`src/rtl/cdc_import_fifo.sv`:
```
// Destination-side endpoint of a req/ack toggle CDC handshake.
// Incoming words land in a small FWFT FIFO; backpressure reaches the source by withholding ack.
module cdc_import_fifo #(
  parameter int WIDTH       = 8,
  parameter int DEPTH       = 4,
  parameter int SYNC_STAGES = 2
) (
  input  logic                       clk,
  input  logic                       rst_n,
  input  logic [WIDTH-1:0]           cdc_data,
  input  logic                       cdc_req,
  output logic                       cdc_ack,
  output logic [WIDTH-1:0]           out_data,
  output logic                       out_valid,
  input  logic                       out_ready,
  output logic [$clog2(DEPTH+1)-1:0] level
);
  localparam int AW = $clog2(DEPTH);
  localparam int LW = $clog2(DEPTH+1);

  generate
    if (DEPTH < 2 || (DEPTH & (DEPTH - 1)) != 0) begin : g_bad_depth
      $error("cdc_import_fifo: DEPTH must be a power of two >= 2");
    end
    if (SYNC_STAGES < 2) begin : g_bad_sync
      $error("cdc_import_fifo: SYNC_STAGES must be >= 2");
    end
  endgenerate

  logic [SYNC_STAGES-1:0] r_sync;
  logic [WIDTH-1:0]       r_mem [DEPTH];
  logic [AW-1:0]          r_wptr, r_rptr;
  logic [LW-1:0]          r_level;
  logic                   r_ack;
  logic                   w_req_s, w_pending, w_full, w_push, w_pop;

  // Only this chain ever samples the asynchronous req input.
  always_ff @(posedge clk or negedge rst_n) begin
    if (!rst_n) r_sync <= '0;
    else        r_sync <= {r_sync[SYNC_STAGES-2:0], cdc_req};
  end

  assign w_req_s   = r_sync[SYNC_STAGES-1];
  assign w_pending = (w_req_s != r_ack);
  assign w_full    = (r_level == LW'(DEPTH));
  assign w_pop     = out_valid && out_ready;
  // A pop frees a slot on the same edge, so a full FIFO can still accept.
  assign w_push    = w_pending && (!w_full || w_pop);

  always_ff @(posedge clk or negedge rst_n) begin
    if (!rst_n) begin
      for (int i = 0; i < DEPTH; i++) r_mem[i] <= '0;
      r_wptr  <= '0;
      r_rptr  <= '0;
      r_level <= '0;
      r_ack   <= 1'b0;
    end else begin
      if (w_push) begin
        r_mem[r_wptr] <= cdc_data;
        r_wptr        <= r_wptr + AW'(1);
        r_ack         <= w_req_s;
      end
      if (w_pop) r_rptr <= r_rptr + AW'(1);
      r_level <= r_level + LW'(w_push) - LW'(w_pop);
    end
  end

  assign cdc_ack   = r_ack;
  assign out_data  = r_mem[r_rptr];
  assign out_valid = (r_level != '0);
  assign level     = r_level;

endmodule

```
`config.mk`:
```
export PLATFORM = ihp-sg13g2
export DESIGN_NAME = cdc_import_fifo
export DESIGN_NICKNAME = d
export VERILOG_FILES = /design/src/rtl/cdc_import_fifo.sv
export SDC_FILE = /design/constraint.sdc
export NUM_CORES = 1
export LEC_CHECK = 0
export BUFFER_PORTS_ARGS = -buffer_cell sg13g2_buf_2
export CAP_MARGIN = 20
export CELL_PAD_IN_SITES_DETAIL_PLACEMENT = 2
export CELL_PAD_IN_SITES_GLOBAL_PLACEMENT = 2
export CORE_ASPECT_RATIO = 0.75
export CORE_MARGIN = 20
export CORE_UTILIZATION = 43
export CTS_CLUSTER_DIAMETER = 200
export DETAILED_ROUTE_END_ITERATION = 7
export PLACE_DENSITY_LB_ADDON = 0.25
export REMOVE_ABC_BUFFERS = 1
export SYNTH_ARGS = -nofsm -noshare
export SYNTH_HDL_FRONTEND = slang
export SYNTH_SLANG_ARGS = --single-unit
export TNS_END_PERCENT = 5
```
`constraint.sdc`:
```
create_clock -name clk -period 1.2 [get_ports clk]
set_input_delay 0.36 -clock clk [delete_from_list [all_inputs] [get_ports clk]]
set_output_delay 0.36 -clock clk [all_outputs]
set_load 0.02 [all_outputs]
```
==> flow_metrics.py, run 1 <==
metrics = {
    "final_layout": {
        "area_delta_synth_final_pct": 17.3,
        "post-route-util_pct": 54.6,
        "layout_common_cells": "dfrbpq_1, mux2_1, buf_2",
        "stdcell_area_sq_mm": 0.00403,
        "finalNetCount": 193,
        "diodes": 0,
        "final_common_cell": "dfrbpq_1",
        "layout-drive-gt1-share_pct": 29.2,
    },
    "clocking": {
        "cts_num_sinks": 42,
        "postCtsHoldBufs": 0,
        "max-clock-path-buffers": 2,
        "cts_htree_levels": 3,
        "numCtsBuffers": 9,
        "cts_root_buffer": "buf_4",
        "clk_latency_ns": 0.23,
        "path_clk_slew_ns": 0.05,
        "cts_tree": "built",
    },
    "placement": {
        "place_area_sq_mm": 0.00379,
        "hpwlAfterDp_um": 4650,
        "gp_congestion": 0.488,
        "io_buffer_count": 24,
    },
    "logic_synthesis": {
        "synthTopCellsByArea": "dfrbpq_1, mux2_1, mux4_1",
        "syn_avg_cell_area_sq_um": 26.9,
        "yosysSeqAreaShare_pct": 59.8,
        "synth_cells": 128,
        "netlist_area_sq_mm": 0.00344,
        "synth_top_area_share_pct": 59.8,
        "ys_ff_latch": 42,
        "yosysWarnings": 1,
        "synth_top_cell_by_area": "dfrbpq_1",
        "synth_cell_types": 23,
    },
    "flow_run": {
        "maxCapViolations": 0,
    },
    "critical_path": {
        "critPathMaxFanout": 6,
        "cp-end-kind": "output pin",
        "path_class": "reg -> out",
        "crit_chain": "buf_8 -> mux4_1 -> buf_2",
        "cp_data_required_time_ns": 0.84,
        "cp_slowest_cell": "mux4_1",
        "arrival_ns": 0.89,
        "crit_path_max_incr_delay_ns": 0.24,
        "cp-start-kind": "register",
    },
    "run_status": {
        "failed_checks": "negative setup slack",
        "status": "complete, but fails checks",
    },
    "detailed_routing": {
        "avgViaCountPerCell": 6.53,
        "drc": 0,
        "routedWlPerCell_um": 34.2,
        "drt.antenna.violating_nets": 0,
        "drt-pass1-iter-count": 4,
        "vias": 1208,
        "drt-total-wl_um": 6330,
        "drt_iter0_drc": 61,
    },
    "floorplanning": {
        "start_util_pct": 46.6,
        "die_w_um": 143,
        "rows": 19,
        "num_io_pins": 25,
        "taps": 0,
        "core_area_sq_mm": 0.00738,
        "dieArea_sq_mm": 0.0168,
        "chipHeight_um": 117,
    },
    "timing": {
        "worstMarginPinSlew_ns": 0.224,
        "drv_fanout": 0,
        "skew_ns": 0.00755,
        "fin_tns_setup_ns": -0.211,
        "setup_violations": 8,
        "finalHoldViolations": 0,
        "min_period_ns": 1.25,
        "drv_slew": 0,
        "fin_ws_ns": -0.0478,
        "slew_headroom_pct": 91.1,
        "max_freq_ghz": 0.801,
        "post-route-period-util_pct": 104,
        "grt_setup_unrepaired": "yes",
    },
    "global_route": {
        "grt_pass1_vias": 1440,
        "grt_overflow": 0,
        "grt_pass1_wl_um": 9970,
        "groute.usage.overall_pct": 5.54,
        "grt_max_degree": 9,
        "antenna_found_initial": 0,
    },
    "pwr": {
        "peakVddDrop_mv": 11.7,
        "power.density_mw_per_mm2": 1390,
        "leakage_nw": 235,
    },
    "hold_path": {
        "hold_path.class": "reg -> reg",
    },
}
## through the flow
stage	total power [W]	std cells	setup slack (ns)	hold WS [ns]
after CTS	0.00560	184	-0.0688	0.200
after global placement	0.00482	167	0.0376	0.186
after global routing	0.00589	185	-0.122	0.195
after detailed placement	0.00490	169	-0.0281	0.188
after floorplan	0.00422	122	-0.0944	0.184
final	0.00562	185	-0.0478	0.198
## where the power goes
part           switching [W]  internal [W]  total [W]
sequential          0.000300       0.00279    0.00309
clock               0.000317      0.000290   0.000607
combinational       0.000780       0.00114    0.00192
total                0.00140       0.00422    0.00562
## critical path, delay by kind of cell, from the launching register on
| kind | cells | cell delay (ns) |
|---|---|---|
| multiplexers | 1 | 0.24 |
| buffers and inverters | 2 | 0.21 |
| flip-flops | 1 | 0.21 |
## flip-flops by register name, indices dropped and copies added, names as in the netlist
register and cells:
r_mem 32, level 3, r_rptr 2, r_sync 2
r_wptr 2, cdc_ack 1
## cell usage after synthesis (all sizes together)
| cell | instances |
|---|---|
| a21oi | 2 |
| nor2b | 3 |
| xnor2 | 5 |
| and2 | 1 |
| nand2b | 1 |
| dfrbpq | 42 |
| nand3b | 4 |
| buf | 6 |
| nand2 | 7 |
| xor2 | 2 |
| nand4 | 1 |
| mux2 | 34 |
| inv | 2 |
| o21ai | 3 |
| mux4 | 8 |
| nor3 | 1 |
| nor2 | 2 |
| nand3 | 3 |
| a221oi | 1 |
## timing repair
action | in CTS | in global routing
gates resized for setup | 8 | 5
pin swaps | 0 | 1
endpoints found under the setup margin | 9 | 9
setup buffers | 0 | 1
## routing by layer
| layer | share of wire (%) | up-vias | wire length (um) | global-route usage [%] |
|---|---|---|---|---|
| Metal5 | 0 | - | 0 | 0 |
| Metal4 | 0.73 | 0 | 46 | 0 |
| Metal3 | 44 | 7 | 2760 | 9.02 |
| Metal2 | 56 | 583 | 3530 | 13.6 |
| Metal1 | - | 618 | - | - |
## cell families (layout without fill, tap and decap cells)
kind of cell / after synthesis / in the layout / synth area share [%]
AND/OR/NAND/NOR: 23 / 23 / 6.17
buffers and inverters: 8 / 65 / 2.22
AO/OA/AOI/OAI: 6 / 6 / 1.90
flip-flops: 42 / 42 / 59.8
multiplexers: 42 / 42 / 26.9
XOR/XNOR: 7 / 7 / 2.96
## area by class of cell
| cell class | count | area [sq um] |
|---|---|---|
| clock buffer | 9 | 131 |
| clock inverter | 6 | 32.7 |
| fill | 408 | 3350 |
| inverter | 2 | 12.7 |
| multi-input combinational | 78 | 1310 |
| sequential | 42 | 2060 |
| timing repair buffer | 48 | 481 |
## worst paths after layout
path                                             from               endpoint  slack (ns)  depth (start not counted)
worst min register to register    r_sync[0]$_DFF_PN0_    r_sync[1]$_DFF_PN0_        0.20                          0
min in group asynchronous                       rst_n  r_mem[20]$_DFFE_PN0P_        0.50                          2
max in group asynchronous                       rst_n  r_mem[25]$_DFFE_PN0P_        0.49                          3
worst max-delay path            r_rptr[0]$_DFFE_PN0P_            out_data[3]       -0.05                          3
worst max register to register     level[2]$_DFF_PN0_  r_mem[25]$_DFFE_PN0P_        0.14                          5
worst min-delay path              r_sync[0]$_DFF_PN0_    r_sync[1]$_DFF_PN0_        0.20                          0
(Power assumes the default switching activity.)
==> inputs of run 2 (changes only) <==
- ABC_AREA: unset -> 1
- CORE_UTILIZATION: 43 -> 39
- PLACE_DENSITY_LB_ADDON: 0.25 -> 0.1
- RECOVER_POWER: unset -> 50
==> run 2 against run 1 <==
Net effect:
- the flow still finishes with violations (negative setup slack)
- die area is 9.9% higher
- combinational power about the same
- register-to-register slack got worse by 0.04 ns
- total power decreased by 0.34%
- first-iteration DRC count decreased by 36%
- fmax is 0.16% higher
- sequential power shrank 2%
- clock-buffer cell count unchanged
- worst setup slack improved by 0.0020 ns
- sequential share of layout area down 1.5 points
- largest power group unchanged
- highest routed layer unchanged
==> flow_metrics.py, run 2 <==
metrics = {
    "run_status": {
        "status": "complete, but fails checks",
        "failed_checks": "negative setup slack",
    },
    "critical_path": {
        "crit_end": "out_data[6]",
        "crit_chain": "buf_2 -> a21oi_1 -> a22oi_1 -> buf_2",
        "worst-path-buf-inv": 2,
        "crit_cells": 4,
        "crit_family": "flip-flops",
        "cp-end-kind": "output pin",
        "cp_data_required_time_ns": 0.84,
        "r2r_slack_ns": 0.10,
        "r2r-end": "r_mem[29]$_DFFE_PN0P_",
        "cp_slowest_cell": "dfrbpq_2",
        "reg2regPathDepth": 7,
        "startpoint": "r_rptr[0]$_DFFE_PN0P_",
        "critPathMaxFanout": 4,
        "path_class": "reg -> out",
        "cp-start-kind": "register",
        "crit_path_max_incr_delay_ns": 0.24,
        "r2r_start": "level[0]$_DFF_PN0_",
        "arrival_ns": 0.89,
        "critPathMostFrequentCell": "buf_2",
    },
    "clocking": {
        "numCtsBuffers": 9,
        "clk_latency_ns": 0.23,
        "postCtsHoldBufs": 0,
        "cts_htree_levels": 3,
        "cts_tree": "built",
        "cts_num_sinks": 42,
        "cts_root_buffer": "buf_4",
        "max-clock-path-buffers": 2,
        "path_clk_slew_ns": 0.05,
    },
    "pwr": {
        "sw_frac_of_total_pct": 30.8,
        "power.total_w": 0.00560,
        "power_switching_w": 0.00172,
        "p_int_w": 0.00388,
        "seqPwrFrac_pct": 54.0,
        "peakVddDrop_mv": 26.8,
        "power.density_mw_per_mm2": 1350,
        "clockPowerShare_pct": 11.1,
        "leakage_nw": 302,
        "p_comb_share_pct": 34.9,
    },
    "logic_synthesis": {
        "synth_comb_area_leader": "simple AND/OR/NAND/NOR gates",
        "synthTopCellsByArea": "dfrbpq_1, nand2_1, o21ai_1",
        "yosysWarnings": 1,
        "syn_avg_cell_area_sq_um": 17.3,
        "synth_xor_xnor_area_share_pct": 2.84,
        "netlist_top_cells_count": "nand2_1, dfrbpq_1, o21ai_1",
        "synth_top_area_share_pct": 57.6,
        "synth_cells": 207,
        "synth.most_common_cell": "nand2_1",
        "netlist_area_sq_mm": 0.00357,
        "yosys-mux-area-fraction_pct": 0.559,
        "yosys.area_share.simple_pct": 15.2,
        "yosysSeqAreaShare_pct": 57.6,
        "ys_ff_latch": 42,
        "synth_flop_cell": "dfrbpq_1",
        "synth-compound-area-share_pct": 14.9,
        "synth_top_cell_by_area": "dfrbpq_1",
        "synth_cell_types": 17,
    },
    "final_layout": {
        "final_common_cell": "nand2_1",
        "diodes": 0,
        "finalNetCount": 272,
        "regArea_sq_mm": 0.00206,
        "layout-drive-gt1-share_pct": 26.5,
        "area_delta_synth_final_pct": 16.3,
        "layout_common_cells": "nand2_1, dfrbpq_1, o21ai_1",
        "largest_register": "r_mem",
        "multi_input_area_sq_mm": 0.00125,
        "post-route-util_pct": 47.6,
        "largest_register_ffs": 32,
        "finalNonFillerCells": 264,
        "fillers": 567,
    },
    "placement": {
        "gp_congestion": 0.481,
        "place_inst": 248,
        "io_buffer_count": 24,
        "dp_worst_setup_slack_ns": -0.0477,
        "hpwlAfterDp_um": 5840,
    },
    "global_route": {
        "antenna_found_initial": 0,
        "grt_overflow": 0,
        "grt_pass1_vias": 1805,
        "grt_pass1_wl_um": 11900,
        "groute.usage.overall_pct": 5.82,
        "grt_max_degree": 9,
    },
    "detailed_routing": {
        "drt_iter0_drc": 39,
        "drt-pass1-iter-count": 4,
        "drc": 0,
        "drt.antenna.violating_nets": 0,
        "routedWlPerCell_um": 28.8,
        "drt-metal2-wl_um": 4380,
        "drt-total-wl_um": 7600,
        "metal3_length_um": 3200,
        "avgViaCountPerCell": 6.06,
        "metal4WireLength_um": 28,
        "vias": 1601,
    },
    "timing": {
        "timing.hold.ws_ns": 0.198,
        "worstMarginPinSlew_ns": 0.232,
        "drv_fanout": 0,
        "max_freq_ghz": 0.803,
        "grt_setup_unrepaired": "yes",
        "slew_headroom_pct": 90.7,
        "finalHoldViolations": 0,
        "setup_violations": 8,
        "min_period_ns": 1.25,
        "fin_ws_ns": -0.0458,
        "drv_slew": 0,
        "skew_ns": 0.00655,
        "post-route-period-util_pct": 104,
    },
    "hold_path": {
        "hold_path.class": "reg -> reg",
    },
    "floorplanning": {
        "start_util_pct": 40.9,
        "rows": 21,
        "taps": 0,
        "chipHeight_um": 123,
        "die_w_um": 151,
        "dieArea_sq_mm": 0.0185,
        "core_area_sq_mm": 0.00873,
        "num_io_pins": 25,
    },
    "flow_run": {
        "maxCapViolations": 0,
    },
}
[run 2: changes by cell type after synthesis, sizes merged, moves of 6 or more]
cell | before | now
inv | 2 | 16
a22oi | 0 | 8
a21oi | 2 | 16
nand2 | 7 | 60
buf | 6 | 12
mux4 | 8 | 0
mux2 | 34 | 1
o21ai | 3 | 33
[run 2: kinds of logic after synthesis]
logic type,after synthesis
flops,42
xor+xnor,7
simple gates,72
compound gates,57
mux,1
buf+inv,28
[run 2: power by group through the flow]
stage               clock network, W  registers [W]  logic [W]
floorplan                          0        0.00300   0.000920
global placement                   0        0.00298    0.00166
detailed placement                 0        0.00301    0.00176
CTS                         0.000641        0.00301    0.00191
global route                0.000688        0.00308    0.00217
finish                      0.000623        0.00302    0.00195
[run 2: per-stage QoR]
stage | TNS [ns] | instance area (sq um)
6_report | -0.230 | 4150
5_1_grt | -0.905 | 4150
4_1_cts | -0.440 | 4110
3_5_place_dp | -0.289 | 3860
3_3_place_gp | 0 | 3860
2_1_floorplan | -1.69 | 3350
[run 2: area by class of cell]
cell class	instances	area share [%]
Clock buffer	9	3.15
Timing Repair Buffer	54	13.9
Clock inverter	6	0.786
Inverter	16	2.36
Sequential cell	42	49.6
Multi-Input combinational cell	137	30.1
[run 2: routing by layer]
layer | share of wire, % | vias up | GRT usage, %
Metal1 | - | 831 | -
Metal2 | 58 | 762 | 14.6
Metal3 | 42 | 8 | 9.19
Metal4 | 0.37 | 0 | 0
Metal5 | 0 | - | 0
[run 2: worst min-delay path by stage]
stage / startpoint / endpoint / slack (ns) / cells past startpoint
finish: r_sync[0]$_DFF_PN0_ / r_sync[1]$_DFF_PN0_ / 0.20 / 0
global route: cdc_req / r_sync[0]$_DFF_PN0_ / 0.19 / 1
CTS: r_sync[0]$_DFF_PN0_ / r_sync[1]$_DFF_PN0_ / 0.20 / 0
detailed placement: r_sync[0]$_DFF_PN0_ / r_sync[1]$_DFF_PN0_ / 0.19 / 0
global placement: r_sync[0]$_DFF_PN0_ / r_sync[1]$_DFF_PN0_ / 0.18 / 0
floorplan: r_sync[0]$_DFF_PN0_ / r_sync[1]$_DFF_PN0_ / 0.18 / 0
[run 2: what timing repair did]
action                     4_1_cts  5_1_grt
pin swaps                        3        5
setup buffers                    1        0
setup endpoints to repair        8       24
resized for setup               18       17
==> inputs of run 3 (changes only) <==
- ABC_AREA: 1 -> unset
- CORE_UTILIZATION: 39 -> 43
==> run 3 against run 2 <==
Net effect:
- the flow still finishes with violations (negative setup slack)
- register-to-register slack got worse by 0.02 ns
- global-route usage decreased by 0.43 points
- clock-buffer cell count stayed put
- worst hold slack improved by 0.0059 ns
- clock skew shrank 0.0023 ns
- final cell count down 31%
- design area down 3.5%
- largest cell class unchanged
==> flow_metrics.py, run 3 (same netlist as run 1, synthesis figures left out) <==
metrics = {
    "detailed_routing": {
        "drt-pass1-iter-count": 3,
        "avgViaCountPerCell": 6.57,
        "drt.antenna.violating_nets": 0,
        "drc": 0,
        "drt-total-wl_um": 6220,
        "routedWlPerCell_um": 34.0,
        "vias": 1202,
        "drt_iter0_drc": 47,
    },
    "run_status": {
        "failed_checks": "negative setup slack",
        "status": "complete, but fails checks",
    },
    "timing": {
        "worstMarginPinSlew_ns": 0.309,
        "finalHoldViolations": 0,
        "grt_setup_unrepaired": "yes",
        "skew_ns": 0.00430,
        "max_freq_ghz": 0.805,
        "post-route-period-util_pct": 104,
        "fin_ws_ns": -0.0424,
        "drv_slew": 0,
        "drv_fanout": 0,
        "slew_headroom_pct": 87.7,
        "min_period_ns": 1.24,
        "setup_violations": 8,
    },
    "global_route": {
        "grt_overflow": 0,
        "grt_pass1_wl_um": 9710,
        "groute.usage.overall_pct": 5.38,
        "grt_max_degree": 9,
        "grt_pass1_vias": 1341,
        "antenna_found_initial": 0,
    },
    "placement": {
        "place_area_sq_mm": 0.00380,
        "gp_congestion": 0.486,
        "place_inst": 167,
        "hpwlAfterDp_um": 4620,
        "io_buffer_count": 24,
    },
    "critical_path": {
        "reg2regPathDepth": 6,
        "crit_chain": "buf_8 -> mux4_1 -> buf_2",
        "crit_end": "out_data[7]",
        "cp_data_required_time_ns": 0.84,
        "startpoint": "r_rptr[0]$_DFFE_PN0P_",
        "r2r-end": "r_mem[1]$_DFFE_PN0P_",
        "worst-path-buf-inv": 2,
        "arrival_ns": 0.88,
        "crit_cells": 3,
        "cp-end-kind": "output pin",
        "crit_family": "multiplexers",
        "cp-start-kind": "register",
        "path_class": "reg -> out",
        "crit_path_max_incr_delay_ns": 0.23,
        "r2r_slack_ns": 0.08,
        "critPathMaxFanout": 6,
        "cp_slowest_cell": "mux4_1",
        "r2r_start": "level[0]$_DFF_PN0_",
    },
    "flow_run": {
        "maxCapViolations": 0,
    },
    "floorplanning": {
        "rows": 19,
        "core_area_sq_mm": 0.00738,
        "die_w_um": 143,
        "chipHeight_um": 117,
        "dieArea_sq_mm": 0.0168,
        "start_util_pct": 46.6,
        "num_io_pins": 25,
        "taps": 0,
    },
    "clocking": {
        "cts_htree_levels": 3,
        "cts_tree": "built",
        "cts_root_buffer": "buf_4",
        "cts_num_sinks": 42,
        "clk_latency_ns": 0.23,
        "postCtsHoldBufs": 0,
        "numCtsBuffers": 9,
        "path_clk_slew_ns": 0.05,
        "max-clock-path-buffers": 2,
    },
    "pwr": {
        "leakage_nw": 233,
        "power.density_mw_per_mm2": 1390,
        "peakVddDrop_mv": 6.58,
    },
    "final_layout": {
        "diodes": 0,
        "final_common_cell": "dfrbpq_1",
        "stdcell_area_sq_mm": 0.00401,
        "layout-drive-gt1-share_pct": 26.2,
        "finalNetCount": 191,
        "finalNonFillerCells": 183,
        "largest_register_ffs": 32,
        "layout_common_cells": "dfrbpq_1, mux2_1, buf_2",
        "area_delta_synth_final_pct": 16.6,
        "largest_register": "r_mem",
    },
    "hold_path": {
        "hold_path.class": "reg -> reg",
    },
}
## run 3: changes by cell type in the layout (fill, tap and decap cells not counted), sizes merged, moves of 3 or more
cell | previous run | this run
nand2 | 60 | 7
mux2 | 1 | 34
o21ai | 33 | 3
a21oi | 16 | 2
inv | 22 | 8
a22oi | 8 | 0
buf | 63 | 55
mux4 | 0 | 8
nand3 | 8 | 3
nand3b | 0 | 4
nor2b | 0 | 3
## run 3: metal layers
metal	wire (um)	GRT usage (%)	vias to the layer above
Metal1	-	-	611
Metal2	3380	12.9	585
Metal3	2780	9.00	6
Metal4	56	0	0
Metal5	0	0	-
## run 3: worst min path at each step
stage	to	slack [ns]	start	cells after the start
after floorplan	r_sync[1]$_DFF_PN0_	0.18	r_sync[0]$_DFF_PN0_	0
after global placement	r_sync[1]$_DFF_PN0_	0.19	r_sync[0]$_DFF_PN0_	0
after detailed placement	r_sync[1]$_DFF_PN0_	0.19	r_sync[0]$_DFF_PN0_	0
after CTS	r_sync[0]$_DFF_PN0_	0.20	cdc_req	1
after global routing	r_sync[0]$_DFF_PN0_	0.19	cdc_req	1
final	r_sync[1]$_DFF_PN0_	0.20	r_sync[0]$_DFF_PN0_	0
## run 3: layout make-up
class	count	area, sq um
timing repair buffer	46	461
clock buffer	9	131
clock inverter	6	32.7
inverter	2	10.9
fill	420	3370
multi-input combinational	78	1310
sequential	42	2060
## run 3: repair_timing
| action | CTS | global route |
|---|---|---|
| pin swaps | 0 | 2 |
| setup endpoints to repair | 9 | 17 |
| endpoints found under the hold margin | 0 | 0 |
| resized for setup | 9 | 3 |
| setup buffers | 0 | 1 |
## run 3: report_power, final
part / switching [W] / internal [W]
clock: 0.000321 / 0.000290
combinational: 0.000775 / 0.00110
sequential: 0.000279 / 0.00279
total: 0.00137 / 0.00418
## run 3: per-stage QoR
stage | total power, W | setup TNS, ns | hold slack [ns] | worst slack, ns | util [%]
floorplan | 0.00422 | -2.19 | 0.184 | -0.0944 | -
global placement | 0.00482 | 0 | 0.186 | 0.0395 | 51.5
detailed placement | 0.00491 | -0.0547 | 0.193 | -0.0109 | 51.5
CTS | 0.00560 | -0.411 | 0.203 | -0.0603 | 54.2
global route | 0.00581 | -0.846 | 0.186 | -0.109 | 54.4
finish | 0.00556 | -0.255 | 0.204 | -0.0424 | 54.4
